File: src/rtl/bp_pkg.sv
// Shared constants and helpers for the fetch-stage branch predictor.
// Mode encodings and the weak-taken / weak-not-taken counter seeds.
package bp_pkg;

   localparam int MODE_STATIC  = 0;
   localparam int MODE_BIMODAL = 1;
   localparam int MODE_GSHARE  = 2;

   function automatic int weak_t(input int cnt_w);
      return 1 << (cnt_w - 1);
   endfunction

   function automatic int weak_nt(input int cnt_w);
      return (1 << (cnt_w - 1)) - 1;
   endfunction

endpackage

File: src/rtl/bp_sat_ctr.sv
// Combinational next-value saturating up/down counter used on the
// predictor update path; sticks at all-zeros and all-ones.
module bp_sat_ctr #(
   parameter int CNT_W = 2
) (
   input  logic [CNT_W-1:0] cnt,
   input  logic             up,
   output logic [CNT_W-1:0] cnt_nxt
);

   always_comb begin
      cnt_nxt = cnt;
      if (up) begin
         if (cnt != {CNT_W{1'b1}}) cnt_nxt = cnt + CNT_W'(1);
      end else begin
         if (cnt != {CNT_W{1'b0}}) cnt_nxt = cnt - CNT_W'(1);
      end
   end

endmodule

File: src/rtl/syn_branch_predictor.sv
// Tagged direct-mapped branch predictor for the fetch stage: static,
// bimodal or gshare lookup, resolution-time update, quality statistics.
module syn_branch_predictor
   import bp_pkg::*;
#(
   parameter int PC_W  = 10,
   parameter int IDX_W = 4,
   parameter int TAG_W = 4,
   parameter int CNT_W = 2,
   parameter int MODE  = 1,
   parameter int GHR_W = 4
) (
   input  logic             clk,
   input  logic             rst,
   input  logic             en,
   input  logic             flush,
   input  logic [PC_W-1:0]  lkp_pc,
   output logic             pred_hit,
   output logic             pred_taken,
   output logic [PC_W-1:0]  pc_guessed,
   input  logic             upd_en,
   input  logic [PC_W-1:0]  upd_pc,
   input  logic             upd_taken,
   input  logic [PC_W-1:0]  upd_target,
   input  logic             upd_mispred,
   output logic [GHR_W-1:0] ghr,
   output logic [31:0]      stat_updates,
   output logic [31:0]      stat_mispreds
);

   localparam int ENTRIES = 1 << IDX_W;
   localparam logic [CNT_W-1:0] WEAK_T  = CNT_W'(weak_t(CNT_W));
   localparam logic [CNT_W-1:0] WEAK_NT = CNT_W'(weak_nt(CNT_W));

   function automatic logic [31:0] sat_inc32(input logic [31:0] v);
      return (v == 32'hFFFF_FFFF) ? v : v + 32'd1;
   endfunction

   logic             tbl_vld [ENTRIES];
   logic [CNT_W-1:0] tbl_cnt [ENTRIES];
   logic [TAG_W-1:0] tbl_tag [ENTRIES];
   logic [PC_W-1:0]  tbl_tgt [ENTRIES];

   logic [GHR_W-1:0] ghr_q;
   logic [31:0]      stat_upd_q;
   logic [31:0]      stat_mis_q;

   // History only folds into the index in gshare mode.
   logic [IDX_W-1:0] ghr_idx;
   assign ghr_idx = (MODE == MODE_GSHARE) ? IDX_W'(ghr_q) : '0;

   // Lookup: combinational off the fetch PC.
   logic [IDX_W-1:0] lkp_idx;
   logic [TAG_W-1:0] lkp_tag;
   assign lkp_idx = lkp_pc[IDX_W-1:0] ^ ghr_idx;
   assign lkp_tag = lkp_pc[IDX_W+TAG_W-1:IDX_W];

   assign pred_hit   = tbl_vld[lkp_idx] && (tbl_tag[lkp_idx] == lkp_tag);
   assign pred_taken = (MODE != MODE_STATIC) && pred_hit && tbl_cnt[lkp_idx][CNT_W-1];
   assign pc_guessed = pred_taken ? tbl_tgt[lkp_idx] : lkp_pc + PC_W'(1);

   // Update: index from the pre-shift history, one counter step per branch.
   logic [IDX_W-1:0] upd_idx;
   logic [TAG_W-1:0] upd_tag;
   logic             upd_hit;
   logic [CNT_W-1:0] cnt_step;
   logic             do_flush;
   logic             accept;
   logic             tbl_wr;
   logic             unused_upd_pc;

   assign upd_idx       = upd_pc[IDX_W-1:0] ^ ghr_idx;
   assign upd_tag       = upd_pc[IDX_W+TAG_W-1:IDX_W];
   assign upd_hit       = tbl_vld[upd_idx] && (tbl_tag[upd_idx] == upd_tag);
   assign do_flush      = en && flush;
   assign accept        = en && upd_en && !flush;
   assign tbl_wr        = accept && (MODE != MODE_STATIC) && (upd_hit || upd_taken);
   assign unused_upd_pc = ^upd_pc;

   bp_sat_ctr #(
      .CNT_W (CNT_W)
   ) u_upd_ctr (
      .cnt     (tbl_cnt[upd_idx]),
      .up      (upd_taken),
      .cnt_nxt (cnt_step)
   );

   // Control state: valid bits, counters, history, statistics.
   always_ff @(posedge clk or posedge rst) begin
      if (rst) begin
         for (int i = 0; i < ENTRIES; i++) begin
            tbl_vld[i] <= 1'b0;
            tbl_cnt[i] <= WEAK_NT;
         end
         ghr_q      <= '0;
         stat_upd_q <= '0;
         stat_mis_q <= '0;
      end else if (do_flush) begin
         for (int i = 0; i < ENTRIES; i++) begin
            tbl_vld[i] <= 1'b0;
            tbl_cnt[i] <= WEAK_NT;
         end
         ghr_q <= '0;
      end else if (accept) begin
         stat_upd_q <= sat_inc32(stat_upd_q);
         if (upd_mispred) stat_mis_q <= sat_inc32(stat_mis_q);
         if (tbl_wr) begin
            tbl_vld[upd_idx] <= 1'b1;
            tbl_cnt[upd_idx] <= upd_hit ? cnt_step : WEAK_T;
         end
         if (MODE == MODE_GSHARE) ghr_q <= GHR_W'({ghr_q, upd_taken});
      end
   end

   // Tag/target payload carries no reset; the valid bit qualifies it.
   always_ff @(posedge clk) begin
      if (tbl_wr && upd_taken) begin
         tbl_tag[upd_idx] <= upd_tag;
         tbl_tgt[upd_idx] <= upd_target;
      end
   end

   assign ghr           = ghr_q;
   assign stat_updates  = stat_upd_q;
   assign stat_mispreds = stat_mis_q;

endmodule

File: config.mk
export PLATFORM = ihp-sg13g2
export DESIGN_NAME = syn_branch_predictor
export DESIGN_NICKNAME = d
export VERILOG_FILES = /design/src/rtl/bp_pkg.sv /design/src/rtl/bp_sat_ctr.sv /design/src/rtl/syn_branch_predictor.sv
export SDC_FILE = /design/constraint.sdc
export NUM_CORES = 1
export LEC_CHECK = 0
export BUFFER_PORTS_ARGS = -buffer_cell sg13g2_buf_2
export CORE_MARGIN = 22
export CORE_UTILIZATION = 55
export DETAILED_ROUTE_END_ITERATION = 6
export PLACE_DENSITY = 0.79
export SLEW_MARGIN = 15
export SYNTH_ARGS = -nofsm -noshare
export SYNTH_HDL_FRONTEND = slang
export SYNTH_HIERARCHICAL = 1
export SYNTH_SLANG_ARGS = --single-unit
File: constraint.sdc
create_clock -name clk -period 2.3 [get_ports clk]
set_clock_uncertainty 0.05 [all_clocks]
set_input_delay 0.115 -clock clk [delete_from_list [all_inputs] [get_ports clk]]
set_output_delay 0.115 -clock clk [all_outputs]
set_load 0.02 [all_outputs]
==> flow_summary_export.csv, run 1 <==
group,metric,value,unit
status,status,"complete, no violations",
synth,ys_seq_elements,336,
timing,slew_headroom,0.831,
global_route,first_global_vias,11810,
critical_path,end_kind,"output pin",
clock_tree,htree_levels,3,
critical_path,reg2reg_slack,0.35,ns
timing,report.final.slew_viol_count,0,
power_and_ir_drop,pwr-share-clk,0.341,
place,io_buffers,110,
global_route,antenna_found_initial,0,
clock_tree,cts_tree,"built",
routing,vias,10998,
floorplan,die_x,283,um
final_layout,synthToLayoutAreaGrowth,14.9,%
power_and_ir_drop,finalPower,14700,uW
final_layout,stdcell_count,1728,
floorplan,pin_count,117,
timing,drv_fanout,0,
place,dpl.cell_count,1655,
run,maxCapViolations,0,
final_layout,drive_above_1_share,0.122,
place,placed_area,33500,um2
routing,wl_metal3,25.6,mm
routing,wl_metal4,1.37,mm
global_route,grt_pass1_wl,87.4,mm
power_and_ir_drop,combPwrFrac,0.070,
global_route,grt_overflow,0,
critical_path,crit_required,2.13,ns
power_and_ir_drop,peakVddDrop,6.02,mV
power_and_ir_drop,p_leak,1.55,uW
synth,ys_seq_area_frac,0.523,
critical_path,crit_start,"lkp_pc[1]",
clock_tree,cts_made_buffers,51,
routing,wl_per_cell,33.2,um
routing,routedLengthmetal2,30.4,mm
synth,ys_types,39,
final_layout,fin_nets,1761,
critical_path,worst-setup-path-type,"in -> out",
clock_tree,clock_sinks,336,
critical_path,cp.arrival,1.98,ns
routing,viasPerCell,6.36,
floorplan,rows,63,
routing,drtAntennaViolNets,0,
power_and_ir_drop,seqPwrFrac,0.588,
power_and_ir_drop,intPower,12300,uW
timing,fin_ws,0.154,ns
timing,rsz0062_at_grt,"false",
final_layout,mostFrequentLayoutCell,"dfrbpq_1",
synth,syn_area_per_cell,23.8,um2
timing,setup_tns,0,ns
synth,synth_top_area_frac,0.523,
clock_tree,clk_path_buf_depth,3,
synth,synth_flop_cell,"dfrbpq_1",
routing,routed.top_layer,"Metal4",
timing,period_needed,2.15,ns
critical_path,reg2reg_depth,10,
global_route,grt.total_usage,0.0930,
timing,tightest_slew,0.424,ns
floorplan,die_height,283,um
place,place_congestion,0.550,
floorplan,coreArea,56900,um2
critical_path,reg2reg_to,"stat_updates[14]$_DFFE_PP0P_",
critical_path,r2r_start,"stat_updates[8]$_DFFE_PP0P_",
synth,yosys.area.top_type,"dfrbpq_1",
timing,setup_viol,0,
clock_tree,root_buffer,"buf_8",
final_layout,final_cell_mix,"dfrbpq_1, mux2_1, tiehi",
floorplan,die-area,80200,um2
synth,synth_area,31500,um2
timing,max_freq,466,MHz
clock_tree,clk_pin_slew,0.03,ns
synth,synth.area.top_cells,"dfrbpq_1, mux2_1, mux4_1",
power_and_ir_drop,switching_share,0.160,
critical_path,path_max_fanout,8,
routing,wl,57.4,mm
timing,period_share,0.933,
floorplan,start_util,0.553,
floorplan,taps,0,
final_layout,antenna_cells,0,
clock_tree,clk_latency,0.33,ns
hold_path,hold_class,"in -> async",
final_layout,final_area,36100,um2
routing,drt_iter0_drc,524,
routing,dr.pass1.iters,4,
place,dp_hpwl,42.6,mm
routing,drc,0,
power_and_ir_drop,p_sw,2350,uW
synth,yosysWarningCount,4,
place,pre_cts_ws,0.0757,ns
synth,syn_inst,1324,
power_and_ir_drop,cellPowerDensity,406,nW/um2
global_route,grt_max_degree,9,
timing,hold_viol,0,
critical_path,cp-start-kind,"primary input",
-- logic make-up (layout without fill, tap and decap cells) --
family / Yosys count / count (layout) / synth area share
xor+xnor: 76 / 76 / 0.0351
other cells: 2 / 228 / 0.000461
compound gates: 94 / 94 / 0.0281
flops: 336 / 336 / 0.523
mux: 358 / 358 / 0.271
buf+inv: 196 / 374 / 0.0665
simple gates: 262 / 262 / 0.0758
-- worst max-delay path: stages --
cell,delay (ns)
buf_2,0.13
buf_8,0.13
buf_1,0.12
buf_1,0.22
buf_1,0.29
buf_1,0.29
mux4_1,0.22
mux4_1,0.21
nor2_1,0.07
a21oi_1,0.05
buf_2,0.13
-- per-stage QoR --
step	hold WS [ns]	utilization
final	0.0392	0.635
after detailed placement	0.233	0.589
after CTS	0.0207	0.635
after global placement	0.229	0.589
after floorplan	0.216	-
after global routing	0.0255	0.635
-- layout make-up --
class | count | area, um2
Clock buffer | 57 | 2390
Fill cell | 2590 | 20800
Inverter | 33 | 185
Multi-Input combinational cell | 790 | 12900
Sequential cell | 336 | 16500
Tie cell | 228 | 1650
Timing Repair Buffer | 284 | 2540
-- power by group through the flow --
stage | combinational, uW | clock (uW) | sequential [uW]
CTS | 1030 | 5040 | 8630
floorplan | 816 | 0 | 8670
global placement | 983 | 0 | 8680
finish | 1030 | 5010 | 8630
global route | 1110 | 5240 | 8660
detailed placement | 1000 | 0 | 8700
-- worst max-delay path by stage --
stage,depth (start not counted),end,slack (ns)
3_3_place_gp,11,pc_guessed[0],0.15
5_1_grt,10,pc_guessed[4],0.009
2_1_floorplan,1,stat_mispreds[0]$_DFFE_PP0P_,0.005
4_1_cts,11,pc_guessed[9],0.02
6_report,11,pc_guessed[0],0.15
3_5_place_dp,11,tbl_cnt[24]$_DFFE_PP1P_,0.08
-- repair_timing --
| item | in CTS | in global routing |
|---|---|---|
| hold buffers | 14 | 0 |
| hold endpoints to repair | 35 | 0 |
| endpoints found under the setup margin | 0 | 10 |
| gates resized for setup | 0 | 4 |
| setup buffers | 0 | 2 |
-- state kept, by name (all words and copies together) (netlist names) --
| name | cells |
|---|---|
| tbl_vld | 16 |
| tbl_tgt | 160 |
| tbl_cnt | 32 |
| stat_updates | 32 |
| stat_mispreds | 32 |
| tbl_tag | 64 |
-- cells in the mapped netlist, types with 2 or more instances --
cell type  instances
dfrbpq_1         336
mux2_1           256
mux4_1           102
buf_1             91
o21ai_1           69
xnor2_1           56
nand2_1           53
nor2_1            50
and2_1            49
nand3_1           45
inv_1             32
buf_2             28
buf_8             22
xor2_1            20
a21oi_1           17
buf_4             17
nand4_1           15
and4_1            10
nor2b_1            8
nor3_2             7
nand2b_1           6
buf_16             5
and3_1             4
nor3_1             4
nand2_2            3
a21o_1             2
a21oi_2            2
a221oi_1           2
a22oi_1            2
nor4_2             2
-- per-layer routing --
layer   global-route usage  vias up
Metal1                   -     5622
Metal2               0.233     5165
Metal3               0.147      211
Metal4            0.000965        0
Metal5                   0        -
(Power assumes the default switching activity.)
==> run 2, diff against run 1 <==
--- a/config.mk
+++ b/config.mk
@@ -10,7 +10,7 @@
 export CORE_UTILIZATION = 55
 export DETAILED_ROUTE_END_ITERATION = 6
 export PLACE_DENSITY = 0.79
-export SLEW_MARGIN = 15
+export SLEW_MARGIN = 20
 export SYNTH_ARGS = -nofsm -noshare
 export SYNTH_HDL_FRONTEND = slang
 export SYNTH_HIERARCHICAL = 1
==> constraint.sdc (replaced) <==
create_clock -name clk -period 1.8 [get_ports clk]
set_clock_uncertainty 0.05 [all_clocks]
set_input_delay 0.09 -clock clk [delete_from_list [all_inputs] [get_ports clk]]
set_output_delay 0.09 -clock clk [all_outputs]
set_load 0.02 [all_outputs]
==> flow_summary_export.csv, run 2 (synthesized netlist as in run 1, its figures left out) <==
group,metric,value,unit
floorplan,coreArea,56900,um2
critical_path,cp-start-kind,"register",
timing,drv_fanout,0,
place,place_congestion,0.547,
final_layout,drive_above_1_share,0.158,
status,failed_checks,"negative setup slack",
global_route,grt_max_degree,9,
place,io_buffers,110,
timing,tightest_slew,0.455,ns
routing,wl_metal3,25.9,mm
run,maxCapViolations,0,
critical_path,reg2reg_slack,0,ns
global_route,grt_pass1_wl,89.0,mm
clock_tree,clk_latency,0.32,ns
floorplan,die_x,283,um
timing,period_needed,2.16,ns
clock_tree,cts_tree,"built",
final_layout,antenna_cells,0,
global_route,grt_overflow,0,
critical_path,r2r_start,"tbl_tag[15][0]$_DFFE_PP_",
power_and_ir_drop,peakVddDrop,12.6,mV
hold_path,hp-start,"flush",
routing,wl_metal4,1.66,mm
routing,drt_iter0_drc,539,
routing,drc,0,
status,status,"finished with violations",
floorplan,taps,0,
final_layout,reg.largest.list,"tbl_tgt x160, tbl_tag x64",
hold_path,hold_depth,3,
routing,dr.pass1.iters,5,
routing,wl,58.7,mm
clock_tree,root_buffer,"buf_8",
place,dp_hpwl,43.7,mm
power_and_ir_drop,finalPower,18900,uW
clock_tree,cts_made_buffers,51,
critical_path,reg2reg_depth,11,
final_layout,fin_nets,1812,
global_route,antenna_found_initial,0,
critical_path,reg2reg_to,"tbl_cnt[6]$_DFFE_PP1P_",
clock_tree,htree_levels,3,
timing,slew_headroom,0.819,
hold_path,min_to,"tbl_vld[7]$_DFFE_PP0P_",
final_layout,mostFrequentLayoutCell,"dfrbpq_1",
timing,fin_ws,-0.364,ns
critical_path,worst-setup-path-type,"reg -> out",
global_route,grt.total_usage,0.0944,
floorplan,die-area,80200,um2
final_layout,final_cell_mix,"dfrbpq_1, mux2_1, tiehi",
critical_path,path_max_fanout,6,
power_and_ir_drop,cellPowerDensity,508,nW/um2
clock_tree,clk_pin_slew,0.03,ns
timing,hold_viol,0,
routing,vias,11212,
timing,report.final.slew_viol_count,0,
timing,period_share,1.20,
timing,max_freq,462,MHz
routing,routedLengthmetal2,31.1,mm
floorplan,rows,63,
routing,viasPerCell,6.30,
final_layout,largest_register_ffs,160,
floorplan,start_util,0.553,
place,placed_area,34100,um2
timing,rsz0062_at_grt,"true",
final_layout,final_area,37100,um2
routing,wl_per_cell,33.0,um
critical_path,crit_required,1.66,ns
floorplan,pin_count,117,
routing,drtAntennaViolNets,0,
final_layout,synthToLayoutAreaGrowth,17.8,%
clock_tree,clk_path_buf_depth,3,
critical_path,end_kind,"output pin",
hold_path,hold_class,"in -> reg",
global_route,first_global_vias,12110,
final_layout,top_register,"tbl_tgt",
clock_tree,clock_sinks,336,
timing,setup_viol,13,
floorplan,die_height,283,um
power_and_ir_drop,p_leak,1.53,uW
critical_path,cp.arrival,2.02,ns
[run 2: cell types whose count changed in the layout (fill, tap and decap cells not counted), sizes merged]
cell | before | now
dlygate4sd3 | 14 | 13
buf | 327 | 379
[run 2: area by class of cell]
cell class	instances	area [um2]
Multi-Input combinational cell	790	12900
Sequential cell	336	16500
Clock buffer	57	2390
Timing Repair Buffer	335	3440
Tie cell	228	1650
Fill cell	2509	19800
Inverter	33	187
[run 2: worst max path at each step]
stage	start	end	slack, ns	cells past startpoint
CTS	tbl_tag[14][0]$_DFFE_PP_	pc_guessed[4]	-0.32	10
finish	tbl_tag[15][0]$_DFFE_PP_	pc_guessed[4]	-0.36	11
floorplan	lkp_pc[0]	pc_guessed[4]	0.007	11
global placement	upd_pc[0]	tbl_vld[5]$_DFFE_PP0P_	-0.27	13
global route	tbl_tag[12][1]$_DFFE_PP_	pc_guessed[4]	-0.47	11
detailed placement	upd_pc[0]	tbl_vld[11]$_DFFE_PP0P_	-0.26	13
[run 2: timing repair]
action / 4_1_cts / 5_1_grt
setup endpoints to repair: 54 / 66
hold buffers: 13 / 0
hold endpoints to repair: 34 / 0
setup buffers: 14 / 7
pin swaps: 5 / 49
cloned: 0 / 0
resized for setup: 16 / 19
[run 2: routing by layer]
| metal | track usage | up-vias | share of wire |
|---|---|---|---|
| Metal3 | 0.151 | 249 | 0.44 |
| Metal2 | 0.233 | 5238 | 0.53 |
| Metal5 | 0 | - | 0.00014 |
| Metal4 | 0.00316 | 2 | 0.028 |
| Metal1 | - | 5723 | - |
[run 2: worst max-delay path, stage by stage, from the launching register on]
cell	delay, ns
dfrbpq_1	0.17
buf_1	0.08
mux4_1	0.21
mux4_1	0.20
xnor2_1	0.14
nor4_2	0.14
buf_2	0.13
nand2_2	0.07
buf_8	0.09
mux2_1	0.12
a221oi_1	0.19
buf_2	0.15
[run 2: through the flow]
stage,cells,TNS (ns),hold WS (ns),setup WS [ns],util
floorplan,1550,0,0.216,0.00699,-
global placement,1688,-11.50,0.229,-0.265,0.599
detailed placement,1688,-11.97,0.232,-0.262,0.599
CTS,1772,-3.18,0.0191,-0.318,0.649
global route,1779,-9.43,0.0282,-0.475,0.651
finish,1779,-3.54,0.0386,-0.364,0.651
[run 2: power by group]
| group | switching [uW] | internal, uW |
|---|---|---|
| sequential | 226 | 10800 |
| combinational | 622 | 795 |
| clock | 2190 | 4220 |
==> run 3, diff against run 2 <==
--- a/config.mk
+++ b/config.mk
@@ -9,6 +9,7 @@
 export CORE_MARGIN = 22
 export CORE_UTILIZATION = 55
 export DETAILED_ROUTE_END_ITERATION = 6
+export MAX_ROUTING_LAYER = Metal4
 export PLACE_DENSITY = 0.79
 export SLEW_MARGIN = 20
 export SYNTH_ARGS = -nofsm -noshare
==> flow_summary_export.csv, run 3 (synthesized netlist as in run 1, its figures left out) <==
group,metric,value,unit
final_layout,mostFrequentLayoutCell,"dfrbpq_1",
timing,max_freq,468,MHz
routing,drc,0,
critical_path,crit_start,"tbl_tag[7][3]$_DFFE_PP_",
clock_tree,htree_levels,3,
hold_path,hold_class,"in -> reg",
final_layout,top_register,"tbl_tgt",
clock_tree,cts_made_buffers,51,
global_route,grt_overflow,0,
floorplan,rows,63,
timing,report.final.slew_viol_count,0,
power_and_ir_drop,seqPwrFrac,0.585,
run,maxCapViolations,0,
final_layout,synthToLayoutAreaGrowth,17.8,%
timing,hold_viol,0,
final_layout,final_cell_mix,"dfrbpq_1, mux2_1, tiehi",
timing,period_share,1.19,
final_layout,final_core_util,0.651,
critical_path,cp-start-kind,"register",
critical_path,end_kind,"output pin",
global_route,grt_pass1_wl,89.3,mm
power_and_ir_drop,intPower,15800,uW
clock_tree,clock_sinks,336,
power_and_ir_drop,finalPower,18800,uW
global_route,grt.total_usage,0.131,
timing,period_needed,2.14,ns
final_layout,fillerInstances,2509,
routing,wl,58.6,mm
routing,viasPerCell,6.29,
critical_path,r2r_start,"tbl_tag[15][0]$_DFFE_PP_",
final_layout,fin_nets,1812,
routing,wl_per_cell,32.9,um
power_and_ir_drop,switching_share,0.161,
hold_path,min_to,"tbl_vld[1]$_DFFE_PP0P_",
final_layout,reg.largest.list,"tbl_tgt x160, tbl_tag x64",
global_route,antenna_found_initial,0,
timing,tightest_slew,0.447,ns
place,io_buffers,110,
floorplan,start_util,0.553,
power_and_ir_drop,combPwrFrac,0.075,
power_and_ir_drop,p_leak,1.53,uW
floorplan,die_x,283,um
clock_tree,clk_pin_slew,0.03,ns
critical_path,reg2reg_slack,0,ns
routing,dr.pass1.iters,4,
routing,vias,11185,
critical_path,crit_required,1.66,ns
critical_path,reg2reg_to,"tbl_cnt[20]$_DFFE_PP1P_",
power_and_ir_drop,p_sw,3040,uW
timing,drv_fanout,0,
global_route,grt_max_degree,9,
critical_path,worst-setup-path-type,"reg -> out",
critical_path,cp.arrival,2.00,ns
power_and_ir_drop,pwr-share-clk,0.340,
timing,fin_ws,-0.337,ns
clock_tree,clk_latency,0.32,ns
floorplan,die-area,80200,um2
clock_tree,clk_path_buf_depth,3,
floorplan,coreArea,56900,um2
floorplan,taps,0,
timing,slew_headroom,0.822,
final_layout,largest_register_ffs,160,
floorplan,die_height,283,um
place,place_congestion,0.683,
status,failed_checks,"negative setup slack",
global_route,first_global_vias,12152,
final_layout,antenna_cells,0,
power_and_ir_drop,peakVddDrop,12.6,mV
routing,drtAntennaViolNets,0,
place,dp_hpwl,43.7,mm
power_and_ir_drop,cellPowerDensity,508,nW/um2
critical_path,reg2reg_depth,11,
clock_tree,root_buffer,"buf_8",
timing,setup_viol,12,
floorplan,pin_count,117,
clock_tree,cts_tree,"built",
timing,rsz0062_at_grt,"true",
critical_path,path_max_fanout,6,
routing,drt_iter0_drc,553,
final_layout,drive_above_1_share,0.158,
status,status,"finished with violations",
hold_path,hold_depth,3,
hold_path,hp-start,"flush",
run 3: cell counts in the layout (fill, tap and decap cells not counted):
No cell type changed its count.
run 3: per-stage QoR:
step / setup slack, ns / area, um2 / TNS, ns / cells / hold slack (ns)
global route: -0.475 / 37100 / -9.40 / 1779 / 0.0277
CTS: -0.318 / 36900 / -3.18 / 1772 / 0.0191
global placement: -0.265 / 34100 / -11.50 / 1688 / 0.229
floorplan: 0.00699 / 33100 / 0 / 1550 / 0.216
finish: -0.337 / 37100 / -3.43 / 1779 / 0.0478
detailed placement: -0.262 / 34100 / -11.97 / 1688 / 0.232
run 3: layout make-up:
type                    instances  area [um2]  share of cell area
multi-input cells             790       12900               0.349
repair buffers                335        3440              0.0927
tie cells                     228        1650              0.0446
clock buffers                  57        2390              0.0644
flip-flops and latches        336       16500               0.444
inverters                      33         187             0.00504
run 3: how the worst max path moves through the flow:
stage	end
3_5_place_dp	tbl_vld[11]$_DFFE_PP0P_
6_report	pc_guessed[4]
5_1_grt	pc_guessed[4]
4_1_cts	pc_guessed[4]
2_1_floorplan	pc_guessed[4]
3_3_place_gp	tbl_vld[5]$_DFFE_PP0P_
run 3: power groups by stage:
stage	clock [uW]	combinational, uW	sequential, uW
final	6400	1420	11000
after global routing	6690	1520	11100
after CTS	6430	1400	11000
after detailed placement	0	1350	11100
after global placement	0	1320	11100
after floorplan	0	1040	11100
run 3: critical path, cell delays in order (launching register included):
cell and delay [ns]:
dfrbpq_2 0.19, mux4_1 0.20, mux2_1 0.13, mux2_1 0.13, xnor2_1 0.11, nor4_2 0.17, buf_2 0.13, nand2_2 0.07
buf_8 0.09, mux2_1 0.12, a221oi_1 0.17, buf_2 0.15
run 3: routing by layer:
layer / up-vias / global-route usage / wire length (um)
Metal5: - / - / 0
Metal2: 5231 / 0.233 / 31000
Metal4: 0 / 0.00316 / 1770
Metal3: 238 / 0.150 / 25900
Metal1: 5716 / - / -
run 3: timing repair:
| action | in CTS | in global routing |
|---|---|---|
| endpoints found under the hold margin | 34 | 0 |
| hold buffers | 13 | 0 |
| setup endpoints to repair | 54 | 66 |
| resized for setup | 16 | 19 |
| setup buffers | 14 | 7 |
| pin swaps | 5 | 49 |
